**src/rtl/ps2_pkg.sv**
```systemverilog
// Shared PS/2 constants and the command sequencer state type.
package ps2_pkg;

    // Keyboard protocol bytes
    localparam logic [7:0] PS2_ACK          = 8'hFA;
    localparam logic [7:0] PS2_RESEND       = 8'hFE;
    localparam logic [7:0] PS2_BREAK        = 8'hF0;
    localparam logic [7:0] PS2_EXT          = 8'hE0;
    localparam logic [7:0] PS2_CMD_SET_LED  = 8'hED;

    // Make codes of the lock keys whose LEDs the host keeps in sync
    localparam logic [7:0] PS2_SC_CAPS      = 8'h58;
    localparam logic [7:0] PS2_SC_NUM       = 8'h77;
    localparam logic [7:0] PS2_SC_SCROLL    = 8'h7E;

    typedef enum logic [2:0] {
        ST_IDLE,
        ST_SEND_CMD,
        ST_WAIT_CMD,
        ST_SEND_ARG,
        ST_WAIT_ARG
    } state_t;

endpackage

```
**src/rtl/ps2_cmd_timer.sv**
```systemverilog
// Response timeout timer: loadable down-counter that stops at zero.
// expire is high in the cycle whose decrement brings the count to zero,
// so a registered consumer flags the timeout exactly when the count reads 0.
module ps2_cmd_timer #(
    parameter int TIMEOUT_CYC = 2500000
) (
    input  logic clk,
    input  logic rst,
    input  logic load,
    output logic expire
);

    localparam int W = $clog2(TIMEOUT_CYC + 1);

    logic [W-1:0] count;

    // Load has priority; otherwise count down and hold at zero.
    always_ff @(posedge clk) begin
        if (rst) begin
            count <= '0;
        end else if (load) begin
            count <= W'(TIMEOUT_CYC);
        end else if (count != '0) begin
            count <= count - W'(1);
        end
    end

    assign expire = (count <= W'(1));

endmodule

```
**src/rtl/ps2_cmd_ctrl.sv**
```systemverilog
// Host-to-keyboard command sequencer.
// Sends one- or two-byte commands, waits for ACK after each byte, resends
// on RESEND up to MAX_RETRY times, and times out if the keyboard is silent.
// Bytes not consumed as responses are forwarded to the scan-code decoder.
// Optional feature macro: PS2_CMD_LED_TRACK_EN (lock-key LED tracking with
// self-issued set-LED commands).
//
// state       | meaning
// ------------+-------------------------------------------------
// ST_IDLE     | ready for a command, all rx bytes forwarded
// ST_SEND_CMD | command byte handed to transmitter, await tx_done
// ST_WAIT_CMD | awaiting ACK/RESEND for command byte, timer running
// ST_SEND_ARG | argument byte handed to transmitter, await tx_done
// ST_WAIT_ARG | awaiting ACK/RESEND for argument byte, timer running
module ps2_cmd_ctrl
    import ps2_pkg::*;
#(
    parameter int TIMEOUT_CYC = 2500000,
    parameter int MAX_RETRY   = 3
) (
    input  logic       clk,
    input  logic       rst,
    input  logic       cmd_req,
    input  logic [7:0] cmd_byte,
    input  logic       cmd_has_arg,
    input  logic [7:0] cmd_arg,
    output logic       cmd_ready,
    output logic       cmd_done,
    output logic       cmd_err,
    output logic       tx_start,
    output logic [7:0] tx_data,
    input  logic       tx_done,
    input  logic       rx_valid,
    input  logic [7:0] rx_data,
    output logic       scan_valid,
    output logic [7:0] scan_data
);

    localparam int RW = $clog2(MAX_RETRY + 1);

    state_t        state;
    logic [RW-1:0] retry;
    logic [7:0]    lat_cmd;
    logic [7:0]    lat_arg;
    logic          lat_has_arg;

    logic tmr_load, tmr_expire;
    logic in_wait, rx_ack, rx_resend, consumed, fwd;
    logic retry_ok, go_arg, resend_ok, fin_done, fin_err;
    logic led_issue;
    logic [7:0] led_arg;

    assign in_wait   = (state == ST_WAIT_CMD) || (state == ST_WAIT_ARG);
    assign rx_ack    = rx_valid && (rx_data == PS2_ACK);
    assign rx_resend = rx_valid && (rx_data == PS2_RESEND);
    assign consumed  = in_wait && (rx_ack || rx_resend);
    assign fwd       = rx_valid && !consumed;
    assign retry_ok  = retry < RW'(MAX_RETRY);

    assign go_arg    = (state == ST_WAIT_CMD) && rx_ack && lat_has_arg;
    assign resend_ok = in_wait && rx_resend && retry_ok;
    assign fin_done  = in_wait && rx_ack && !go_arg;
    // Any received byte takes precedence over a simultaneous timeout.
    assign fin_err   = in_wait && ((rx_resend && !retry_ok) || (!rx_valid && tmr_expire));

    assign tmr_load  = ((state == ST_SEND_CMD) || (state == ST_SEND_ARG)) && tx_done;

    ps2_cmd_timer #(
        .TIMEOUT_CYC (TIMEOUT_CYC)
    ) u_timer (
        .clk    (clk),
        .rst    (rst),
        .load   (tmr_load),
        .expire (tmr_expire)
    );

    // Command sequencing FSM with registered handshake, tx and forwarding outputs.
    always_ff @(posedge clk) begin
        if (rst) begin
            state       <= ST_IDLE;
            retry       <= '0;
            lat_cmd     <= 8'h00;
            lat_arg     <= 8'h00;
            lat_has_arg <= 1'b0;
            cmd_ready   <= 1'b1;
            cmd_done    <= 1'b0;
            cmd_err     <= 1'b0;
            tx_start    <= 1'b0;
            tx_data     <= 8'h00;
            scan_valid  <= 1'b0;
            scan_data   <= 8'h00;
        end else begin
            cmd_done   <= 1'b0;
            cmd_err    <= 1'b0;
            tx_start   <= 1'b0;
            scan_valid <= fwd;
            if (fwd) begin
                scan_data <= rx_data;
            end

            case (state)
                ST_IDLE: begin
                    if (cmd_req) begin
                        lat_cmd     <= cmd_byte;
                        lat_arg     <= cmd_arg;
                        lat_has_arg <= cmd_has_arg;
                        retry       <= '0;
                        tx_start    <= 1'b1;
                        tx_data     <= cmd_byte;
                        cmd_ready   <= 1'b0;
                        state       <= ST_SEND_CMD;
                    end else if (led_issue) begin
                        lat_cmd     <= PS2_CMD_SET_LED;
                        lat_arg     <= led_arg;
                        lat_has_arg <= 1'b1;
                        retry       <= '0;
                        tx_start    <= 1'b1;
                        tx_data     <= PS2_CMD_SET_LED;
                        cmd_ready   <= 1'b0;
                        state       <= ST_SEND_CMD;
                    end
                end

                ST_SEND_CMD: begin
                    if (tx_done) begin
                        state <= ST_WAIT_CMD;
                    end
                end

                ST_SEND_ARG: begin
                    if (tx_done) begin
                        state <= ST_WAIT_ARG;
                    end
                end

                ST_WAIT_CMD, ST_WAIT_ARG: begin
                    if (go_arg) begin
                        retry    <= '0;
                        tx_start <= 1'b1;
                        tx_data  <= lat_arg;
                        state    <= ST_SEND_ARG;
                    end else if (resend_ok) begin
                        retry    <= retry + RW'(1);
                        tx_start <= 1'b1;
                        if (state == ST_WAIT_CMD) begin
                            tx_data <= lat_cmd;
                            state   <= ST_SEND_CMD;
                        end else begin
                            tx_data <= lat_arg;
                            state   <= ST_SEND_ARG;
                        end
                    end else if (fin_done) begin
                        cmd_done  <= 1'b1;
                        cmd_ready <= 1'b1;
                        state     <= ST_IDLE;
                    end else if (fin_err) begin
                        cmd_err   <= 1'b1;
                        cmd_ready <= 1'b1;
                        state     <= ST_IDLE;
                    end
                end

                default: begin
                    cmd_ready <= 1'b1;
                    state     <= ST_IDLE;
                end
            endcase
        end
    end

`ifdef PS2_CMD_LED_TRACK_EN
    logic [2:0] led_state;
    logic [2:0] led_hit;
    logic       led_toggle;
    logic       led_pending;
    logic       led_active;
    logic       led_retoggle;
    logic       brk_prev;

    // Decode a forwarded lock-key make code into its LED bit {caps, num, scroll}.
    always_comb begin
        led_hit = 3'b000;
        if (fwd && !brk_prev) begin
            led_hit[2] = (rx_data == PS2_SC_CAPS);
            led_hit[1] = (rx_data == PS2_SC_NUM);
            led_hit[0] = (rx_data == PS2_SC_SCROLL);
        end
    end

    assign led_toggle = |led_hit;
    assign led_issue  = (state == ST_IDLE) && !cmd_req && led_pending;
    assign led_arg    = {5'b00000, led_state};

    // LED shadow state and pending-update flag; a toggle that lands while a
    // set-LED command is in flight keeps the flag set so the new mask is sent.
    always_ff @(posedge clk) begin
        if (rst) begin
            led_state    <= 3'b000;
            led_pending  <= 1'b0;
            led_active   <= 1'b0;
            led_retoggle <= 1'b0;
            brk_prev     <= 1'b0;
        end else begin
            if (fwd) begin
                brk_prev <= (rx_data == PS2_BREAK);
            end
            if (led_toggle) begin
                led_state <= led_state ^ led_hit;
            end
            if (led_issue) begin
                led_active <= 1'b1;
            end
            if (led_active && (fin_done || fin_err)) begin
                led_active   <= 1'b0;
                led_pending  <= led_retoggle || led_toggle;
                led_retoggle <= 1'b0;
            end else if (led_toggle) begin
                led_pending <= 1'b1;
                if (led_active || led_issue) begin
                    led_retoggle <= 1'b1;
                end
            end
        end
    end
`else
    assign led_issue = 1'b0;
    assign led_arg   = 8'h00;
`endif

endmodule
```
**config.mk**
```make
export PLATFORM = ihp-sg13g2
export DESIGN_NAME = ps2_cmd_ctrl
export DESIGN_NICKNAME = d
export VERILOG_FILES = /design/src/rtl/ps2_pkg.sv /design/src/rtl/ps2_cmd_timer.sv /design/src/rtl/ps2_cmd_ctrl.sv
export SDC_FILE = /design/constraint.sdc
export NUM_CORES = 1
export LEC_CHECK = 0
export BUFFER_PORTS_ARGS = -buffer_cell sg13g2_buf_2
export CORE_MARGIN = 22
export CORE_UTILIZATION = 35
export DETAILED_ROUTE_END_ITERATION = 6
export PLACE_DENSITY = 0.5
export SETUP_SLACK_MARGIN = 0.5
export SLEW_MARGIN = 20
export SYNTH_ARGS = -nofsm -noshare
export SYNTH_HDL_FRONTEND = slang
export SYNTH_SLANG_ARGS = --single-unit
```
**constraint.sdc**
```tcl
create_clock -name clk -period 1.7 [get_ports clk]
set_clock_uncertainty 0.1 [all_clocks]
set_input_delay 0 -clock clk [delete_from_list [all_inputs] [get_ports clk]]
set_output_delay 0 -clock clk [all_outputs]
set_load 0.02 [all_outputs]
```
==> summary by stage, run 1 <==
Clock network
The clock net sink count is 65. In this run the deepest clock path goes through 2 buffers. The total CTS buffers is 17. The latest clock arrival within the worst-skew pair is 0.34 ns. The clock slew at the register clock pins of the worst setup and hold paths is 0.03 ns. The number of H-tree levels is 4. The clock tree from TritonCTS is built. The CTS root buffer is sg13g2_buf_4.

Power and ir drop
The internal power of the cells totals 0.004340 W. The leakage power is 525.7 nW. The clock network burns 20.1% of the power.

IR analysis of the VDD net gives a maximum drop of 7.302 mV. Of the total power, the share spent switching nets is 27.98%. The share of total power dissipated in sequential elements is 45.7%. The combinational group share of total power is 34.3%.

For this design the total switching power over the nets is 0.001686 W. Dividing total power by cell area gives a power density of 657.8 mW/mm2.

Synth
The synthesis warning total is 1. The area share of the leading cell type in the synthesized netlist is 53.33%. The most area-hungry cell type in the Yosys netlist is sg13g2_dfrbpq_1. Synthesis handed over a netlist of 362 instances. In this run, synthesis produced a sequential element count of 65. The post-synthesis cell area is 0.005971 mm2. The most used flip-flop cell after synthesis is sg13g2_dfrbpq_1. In this run the mean area of a mapped cell was 16.49 um2.

By area the synthesized netlist is led by sg13g2_dfrbpq_1, sg13g2_nand2_1, sg13g2_a21oi_1, sg13g2_o21ai_1, sg13g2_nor2_1. The synthesized netlist contains 34 unique library cells. After synthesis, flip-flops and latches occupy 53.33% of the total area.

Critical path
The startpoint type of the worst setup path is a flip-flop. In this run the worst path has a maximum fanout of 4. The type of the worst setup path is flip-flop to flip-flop. The worst setup path is captured at a flip-flop. STA puts the critical path data required time at 1.83 ns. The arrival time at the worst endpoint is 1.52 ns.

Timing
The number of endpoints with negative hold slack in the final report is 1. The maximum operating frequency is 716.9 MHz. At the pin with the least slew margin, the transition time is 0.2783 ns.

Setup repair after global routing could not meet its margin everywhere. The time the worst path needs with I/O delays and setup is 1.395 ns. The final period utilization is 82.05%. The number of max-fanout violations in the final report came to 1. The worst hold-check slack is -0.004034 ns. The summed negative setup slack over all endpoints is 0 ns. In this run the tightest slew margin relative to its limit is 88.90%.

The count of final max-slew check failures was 0. The number of setup violations in the final report is 0.

GRT
The pin count of the biggest net entering global routing is 17. The first-pass GRT wire length is 21,370 um. The number of global-route vias before repair was 3,325. The aggregate global routing overflow is 0.

The number of antenna violations at the first check in global routing is 0. The overall global routing resource usage is 6.206%.

Final layout
The most common cell after layout, fill and taps aside is sg13g2_buf_1. In the layout the commonest cells are sg13g2_buf_1, sg13g2_buf_2, sg13g2_tiehi. Relative to the synthesized area, the layout overhead comes to 53.42%.

The number of diodes added for antenna fixing is 0. For this run, the post-layout net count is 647. The post-route netlist has 32.06% of its cells at a drive strength greater than 1.

Route
The number of iterations in the first detailed-routing pass is 5. The routed design uses 326 um of Metal4 wire. Summed over all layers, the routed wires come to 14,140 um. The Metal3 wire length is 5982 um. The routed wire length per instance is 22.44 um.

After detailed routing, the number of vias per cell comes to 5.152. For this block, wires on Metal2 add up to 7829 um. The number of DRC violations after detailed routing is 0. The total via count in the routed design is 3,246. The detail route stage leaves a number of antenna-violating nets equal to 0. The number of DRC markers in iteration 0 is 169. The uppermost metal layer occupied by signal nets is Metal4.

Outcome
The final reports fail on negative hold slack, max-fanout violations. The run finished, with violations left.

Floorplanning
The floorplan has 34 rows. During I/O placement, the number of pins put on the boundary was 51. During tapcell insertion the tool placed 0 well taps. For this configuration, the core starts out at a cell density of 35.72%. The area of the die is 0.03049 mm2. The chip height is 174.6 um. The chip width is 174.6 um. The placeable core region is 0.01672 mm2.

Worst hold path
The tightest min-delay check is of the primary input to flip-flop type.

Place
Once detailed placement completed, the half-perimeter wirelength came to 9365 um. Buffers placed on the I/O ports in this run total 50. At the end of routability-driven placement, the weighted congestion stood at 0.5073.

Job
The tool flagged a number of max-cap violations equal to 0.
[sequential cells by signal (all words and copies together), names as in the netlist, 2 cells and up]
register and flops:
state 3, u_timer.count 22, scan_data 8, lat_arg 8, tx_data 8, retry 2, lat_cmd 8
[timing repair]
action / 4_1_cts / 5_1_grt
setup buffers: 49 / 35
setup endpoints to repair: 59 / 64
gates resized for setup: 51 / 80
cloned: 0 / 0
hold buffers: 28 / 2
pin swaps: 59 / 57
hold endpoints to repair: 53 / 2
[area by class of cell]
| type | instances | area, um2 |
|---|---|---|
| fill | 969 | 7557 |
| multi-input combinational | 276 | 2965 |
| clock buffer | 17 | 391.9 |
| timing repair buffer | 188 | 2012 |
| sequential | 65 | 3213 |
| tie | 65 | 471.7 |
| clock inverter | 15 | 81.65 |
| inverter | 4 | 25.40 |
[critical path, cell delays in order (launching register included)]
cell and delay (ns):
sg13g2_dfrbpq_2 0.22, sg13g2_xor2_1 0.17, sg13g2_nand3_1 0.11, sg13g2_or4_1 0.25
sg13g2_a21oi_2 0.09, sg13g2_nand3b_1 0.12, sg13g2_buf_2 0.13, sg13g2_buf_1 0.08
sg13g2_inv_2 0.02
[cell families (layout without fill, tap and decap cells)]
group | count (synthesis) | count (layout) | synth area share [%]
other cells | 1 | 65 | 0.1215
buf+inv | 20 | 224 | 2.978
mux | 9 | 9 | 2.735
simple gates | 171 | 171 | 25.19
compound gates | 87 | 87 | 13.46
xor+xnor | 9 | 9 | 2.188
flops | 65 | 65 | 53.33
[stage by stage]
step | setup slack, ns | util (%) | area [um2] | cells | total power [W]
2_1_floorplan | 0.4186 | - | 6472 | 426 | 0.003654
3_3_place_gp | 0.1986 | 41.56 | 6947 | 484 | 0.004063
3_5_place_dp | 0.1830 | 41.56 | 6947 | 484 | 0.004070
4_1_cts | 0.3645 | 50.48 | 8439 | 593 | 0.005637
5_1_grt | 0.2307 | 54.80 | 9161 | 630 | 0.006353
6_report | 0.3052 | 54.80 | 9161 | 630 | 0.006026
[synthesized netlist by cell type (4+ instances only)]
library cell / count
sg13g2_nand2_1: 71
sg13g2_dfrbpq_1: 65
sg13g2_a21oi_1: 52
sg13g2_o21ai_1: 32
sg13g2_nor2_1: 24
sg13g2_nand2b_1: 13
sg13g2_buf_1: 11
sg13g2_mux2_1: 9
sg13g2_nand3_1: 9
sg13g2_nor3_1: 9
sg13g2_nand4_1: 6
sg13g2_xor2_1: 6
sg13g2_nor2b_1: 5
sg13g2_nor4_1: 5
sg13g2_or2_1: 5
sg13g2_inv_1: 4
sg13g2_nand3b_1: 4
sg13g2_nor3_2: 4
sg13g2_or3_1: 4
[worst paths after layout]
| check | cells after the start | from | slack [ns] | to |
|---|---|---|---|---|
| hold reg to reg | 2 | tx_data[0] | 0.19 | tx_data[0] |
| setup reg to reg | 8 | state[1] | 0.31 | tx_start |
| hold / removal | 5 | rx_valid | -0.004 | scan_data[4] |
| setup / recovery | 8 | state[1] | 0.31 | tx_start |
[power groups by stage]
stage / Sequential [W] / Clock (W) / Combinational [W]
after CTS: 0.00275 / 0.00124 / 0.00165
after detailed placement: 0.00277 / 0 / 0.00130
after floorplan: 0.00277 / 0 / 0.000888
final: 0.00275 / 0.00121 / 0.00206
after global routing: 0.00278 / 0.00131 / 0.00227
after global placement: 0.00276 / 0 / 0.00130
[routing by layer]
metal / track usage (%) / vias to the layer above
Metal1: - / 1760
Metal2: 15.11 / 1437
Metal3: 10.25 / 49
Metal4: 0 / 0
Metal5: 0 / -
(Power assumes the default switching activity.)
==> run 2: changes to the inputs <==
Settings changed: PLACE_DENSITY 0.5 to 0.52.
Clock period 1.7 ns to 1.2 ns, I/O delays scaled along.
==> run 2 against run 1 <==
The run ends with max-fanout violations, negative setup slack unresolved. Non-clock buffer count is 46 higher. Worst hold slack improved by 0.079 ns. Clock power grew 40%. Cell count up 7.3%. Sequential share of layout area decreased by 3.1 points. Sequential power increased by 40%. Design area is 11% higher. Wire length down 2.1%. Die area unchanged. Global-route usage about the same. Utilization grew 5.8 points. First-iteration DRC count is 44% lower.
==> summary by stage, run 2 (synthesized netlist as in run 1, its figures left out) <==
Outcome
Result of the run: finished with violations (unchanged). Violations in the final reports: max-fanout violations, negative setup slack (was negative hold slack, max-fanout violations).

Route
The routed via count divided by cell count is 4.925 (was 5.152). The Metal4 wirelength from detailed routing is 165 um (was 326 um). The number of DRC violations after detailed routing is 0 (unchanged). The number of DRC markers in iteration 0 is 94 (was 169). The remaining number of nets flagged by the antenna check after routing came to 0 (unchanged). The number of iterations in the first detailed-routing pass came to 4 (was 5).

The post-detailed-routing wire length is 13,840 um (was 14,140 um). The total via count in the routed design is 3,329 (was 3,246). The routed length on Metal2 is 7371 um (was 7829 um). The routed wire length per instance is 20.48 um (was 22.44 um). The uppermost metal layer occupied by signal nets is Metal5 (was Metal4). The Metal3 wire length is 6304 um (was 5982 um).

Timing
The final period utilization is 114.0% (was 82.05%). The time the worst path needs with I/O delays and setup came to 1.368 ns (was 1.395 ns). The maximum operating frequency is 731.1 MHz (was 716.9 MHz).

The number of setup violations in the final report is 62 (was 0). The transition time at the pin with the least slew margin came to 0.2543 ns (was 0.2783 ns). RSZ-0062 raised after global routing: true (unchanged). The relative slew slack came to 89.86% (was 88.90%). The number of endpoints with negative hold slack in the final report came to 0 (was 1). The worst hold-check slack was 0.07491 ns (was -0.004034 ns). The number of max-fanout violations in the final report was 1 (unchanged). The final worst-path setup slack was -0.1678 ns (was 0.3052 ns). The count of final max-slew check failures is 0 (unchanged).

GRT
The pin count of the biggest net entering global routing is 17 (unchanged). The overall global routing resource usage came to 6.209% (was 6.206%). The aggregate global routing overflow is 0 (unchanged).

The first-pass GRT wire length is 21,730 um (was 21,370 um). The number of global-route vias before repair was 3,578 (was 3,325). The number of antenna violations at the first check in global routing came to 0 (unchanged).

Floorplanning
The chip width came to 174.6 um (unchanged). The chip height is 174.6 um (unchanged). The effective utilization at floorplan came to 35.72% (unchanged). The total number of tap cells was 0 (unchanged). The area of the die is 0.03049 mm2 (unchanged). The I/O pin count came to 51 (unchanged).

The placeable core region is 0.01672 mm2 (unchanged). The number of cell rows is 34 (unchanged).

Final layout
Most frequent cells in the layout: sg13g2_buf_1, sg13g2_tiehi, sg13g2_buf_2 (was sg13g2_buf_1, sg13g2_buf_2, sg13g2_tiehi). The number of diodes added for antenna fixing is 0 (unchanged). The final net count was 693 (was 647).

The final core utilization is 60.57% (was 54.80%). The number of inserted filler cells in the final layout is 892 (was 969). The most common cell after layout, fill and taps aside is sg13g2_buf_1 (unchanged). The relative area change from synthesis to final layout is 69.58% (was 53.42%). The number of flip-flops under the largest register name is 22 (unchanged). The fraction of layout instances using a drive strength above 1 came to 35.95% (was 32.06%). The register with the most flip-flops is u_timer.count (unchanged).

Clock network
The clock slew at the register clock pins of the worst setup and hold paths came to 0.03 ns (about the same). The clock net sink count is 65 (unchanged). The CTS root buffer is sg13g2_buf_4 (unchanged).

The number of H-tree levels is 4 (unchanged). The latest clock arrival within the worst-skew pair is 0.33 ns (was 0.34 ns). The clock tree from TritonCTS was built (unchanged). The total CTS buffers is 17 (unchanged). The maximum count of clock buffers along a single path came to 2 (unchanged).

Critical path
The slowest stage cell on the critical path was sg13g2_dfrbpq_2 (was sg13g2_or4_1). Cell Chain, Critical Path: xor2_1 > buf_1 > buf_1 > nand2_2 > buf_8 > buf_16 > nor2_2 > buf_2 > nor2b_2 > buf_8 > nand2_2 > a21oi_2 (was xor2_1 > nand3_1 > or4_1 > a21oi_2 > nand3b_1 > buf_2 > buf_1 > inv_2). The type of the worst setup path is flip-flop to flip-flop (unchanged). The largest fanout on the critical path came to 7 (was 4). The arrival time at the worst endpoint is 1.47 ns (was 1.52 ns). The largest stage delay on the critical path is 0.20 ns (was 0.25 ns). The required time at the worst-slack endpoint is 1.30 ns (was 1.83 ns). The critical path capture point type is a flip-flop (unchanged). The startpoint type of the worst setup path is a flip-flop (unchanged).

Power and ir drop
The power per standard cell area is 897.8 mW/mm2 (was 657.8 mW/mm2). The leakage power is 493.5 nW (was 525.7 nW). The maximum vdd ir drop was 8.959 mV (was 7.302 mV).

Place
The count of input and output buffers is 50 (unchanged). The weighted congestion reported at the end of routability-driven placement is 0.5112 (was 0.5073). The half-perimeter wire length of the detailed placement result is 9806 um (was 9365 um). The pre-CTS setup slack is -0.2315 ns (was 0.1830 ns).

Job
The reported max-cap violation count is 0 (unchanged).

Worst hold path
The worst min-delay path category is primary input to flip-flop (unchanged).
run 2: cell types whose count changed in the layout (fill, tap and decap cells not counted), moves of 8 or more:
cell	previous run	this run
sg13g2_a21oi_1	28	20
sg13g2_a21oi_2	26	34
sg13g2_buf_1	74	109
sg13g2_buf_2	67	53
sg13g2_buf_8	27	51
sg13g2_dfrbpq_1	49	38
sg13g2_dfrbpq_2	16	27
run 2: layout make-up:
class                      count  area [um2]  area share [%]
clock buffer                  17       391.9           3.870
tie                           65       471.7           4.659
inverter                       4       25.40          0.2509
timing repair buffer         234        2872           28.36
multi-input combinational    276        3050           30.12
sequential                    65        3233           31.93
clock inverter                15       81.65          0.8063
run 2: metal layers:
layer | up-vias | track usage (%)
Metal1 | 1854 | -
Metal2 | 1437 | 14.55
Metal3 | 36 | 10.70
Metal4 | 2 | 0
Metal5 | - | 0
run 2: through the flow:
| step | area [um2] | TNS, ns | total power [W] | instances |
|---|---|---|---|---|
| floorplan | 6706 | -0.8488 | 0.005320 | 426 |
| global placement | 7749 | -6.325 | 0.006208 | 563 |
| detailed placement | 7749 | -6.704 | 0.006238 | 563 |
| CTS | 9671 | -5.540 | 0.008778 | 660 |
| global route | 10130 | -11.95 | 0.009618 | 676 |
| finish | 10130 | -5.986 | 0.009092 | 676 |
run 2: report_power, final:
part           switching [W]  internal, W
Sequential          0.000208      0.00365
Combinational        0.00158      0.00196
Clock               0.000658      0.00104
run 2: final timing paths:
| kind | from | to | slack (ns) | depth (start not counted) |
|---|---|---|---|---|
| worst max-delay path | state[2] | scan_data[6] | -0.17 | 12 |
| worst min-delay path | rx_data[1] | cmd_err | 0.07 | 7 |
| worst max register to register | state[2] | scan_data[6] | -0.17 | 12 |
| worst min register to register | tx_data[6] | tx_data[6] | 0.20 | 2 |
run 2: critical path: cells and delay by family (launching register included):
| family | cells | cell delay [ns] |
|---|---|---|
| AND/OR/NAND/NOR | 4 | 0.24 |
| XOR/XNOR | 1 | 0.14 |
| flip-flops | 1 | 0.20 |
| AO/OA/AOI/OAI | 1 | 0.05 |
| buffers and inverters | 6 | 0.52 |
run 2: repair_timing:
action / CTS / global route
endpoints found under the setup margin: 86 / 86
hold buffers: 29 / 0
setup buffers: 36 / 16
cloned: 0 / 0
hold endpoints to repair: 54 / 0
pin swaps: 49 / 40
resized for setup: 91 / 53
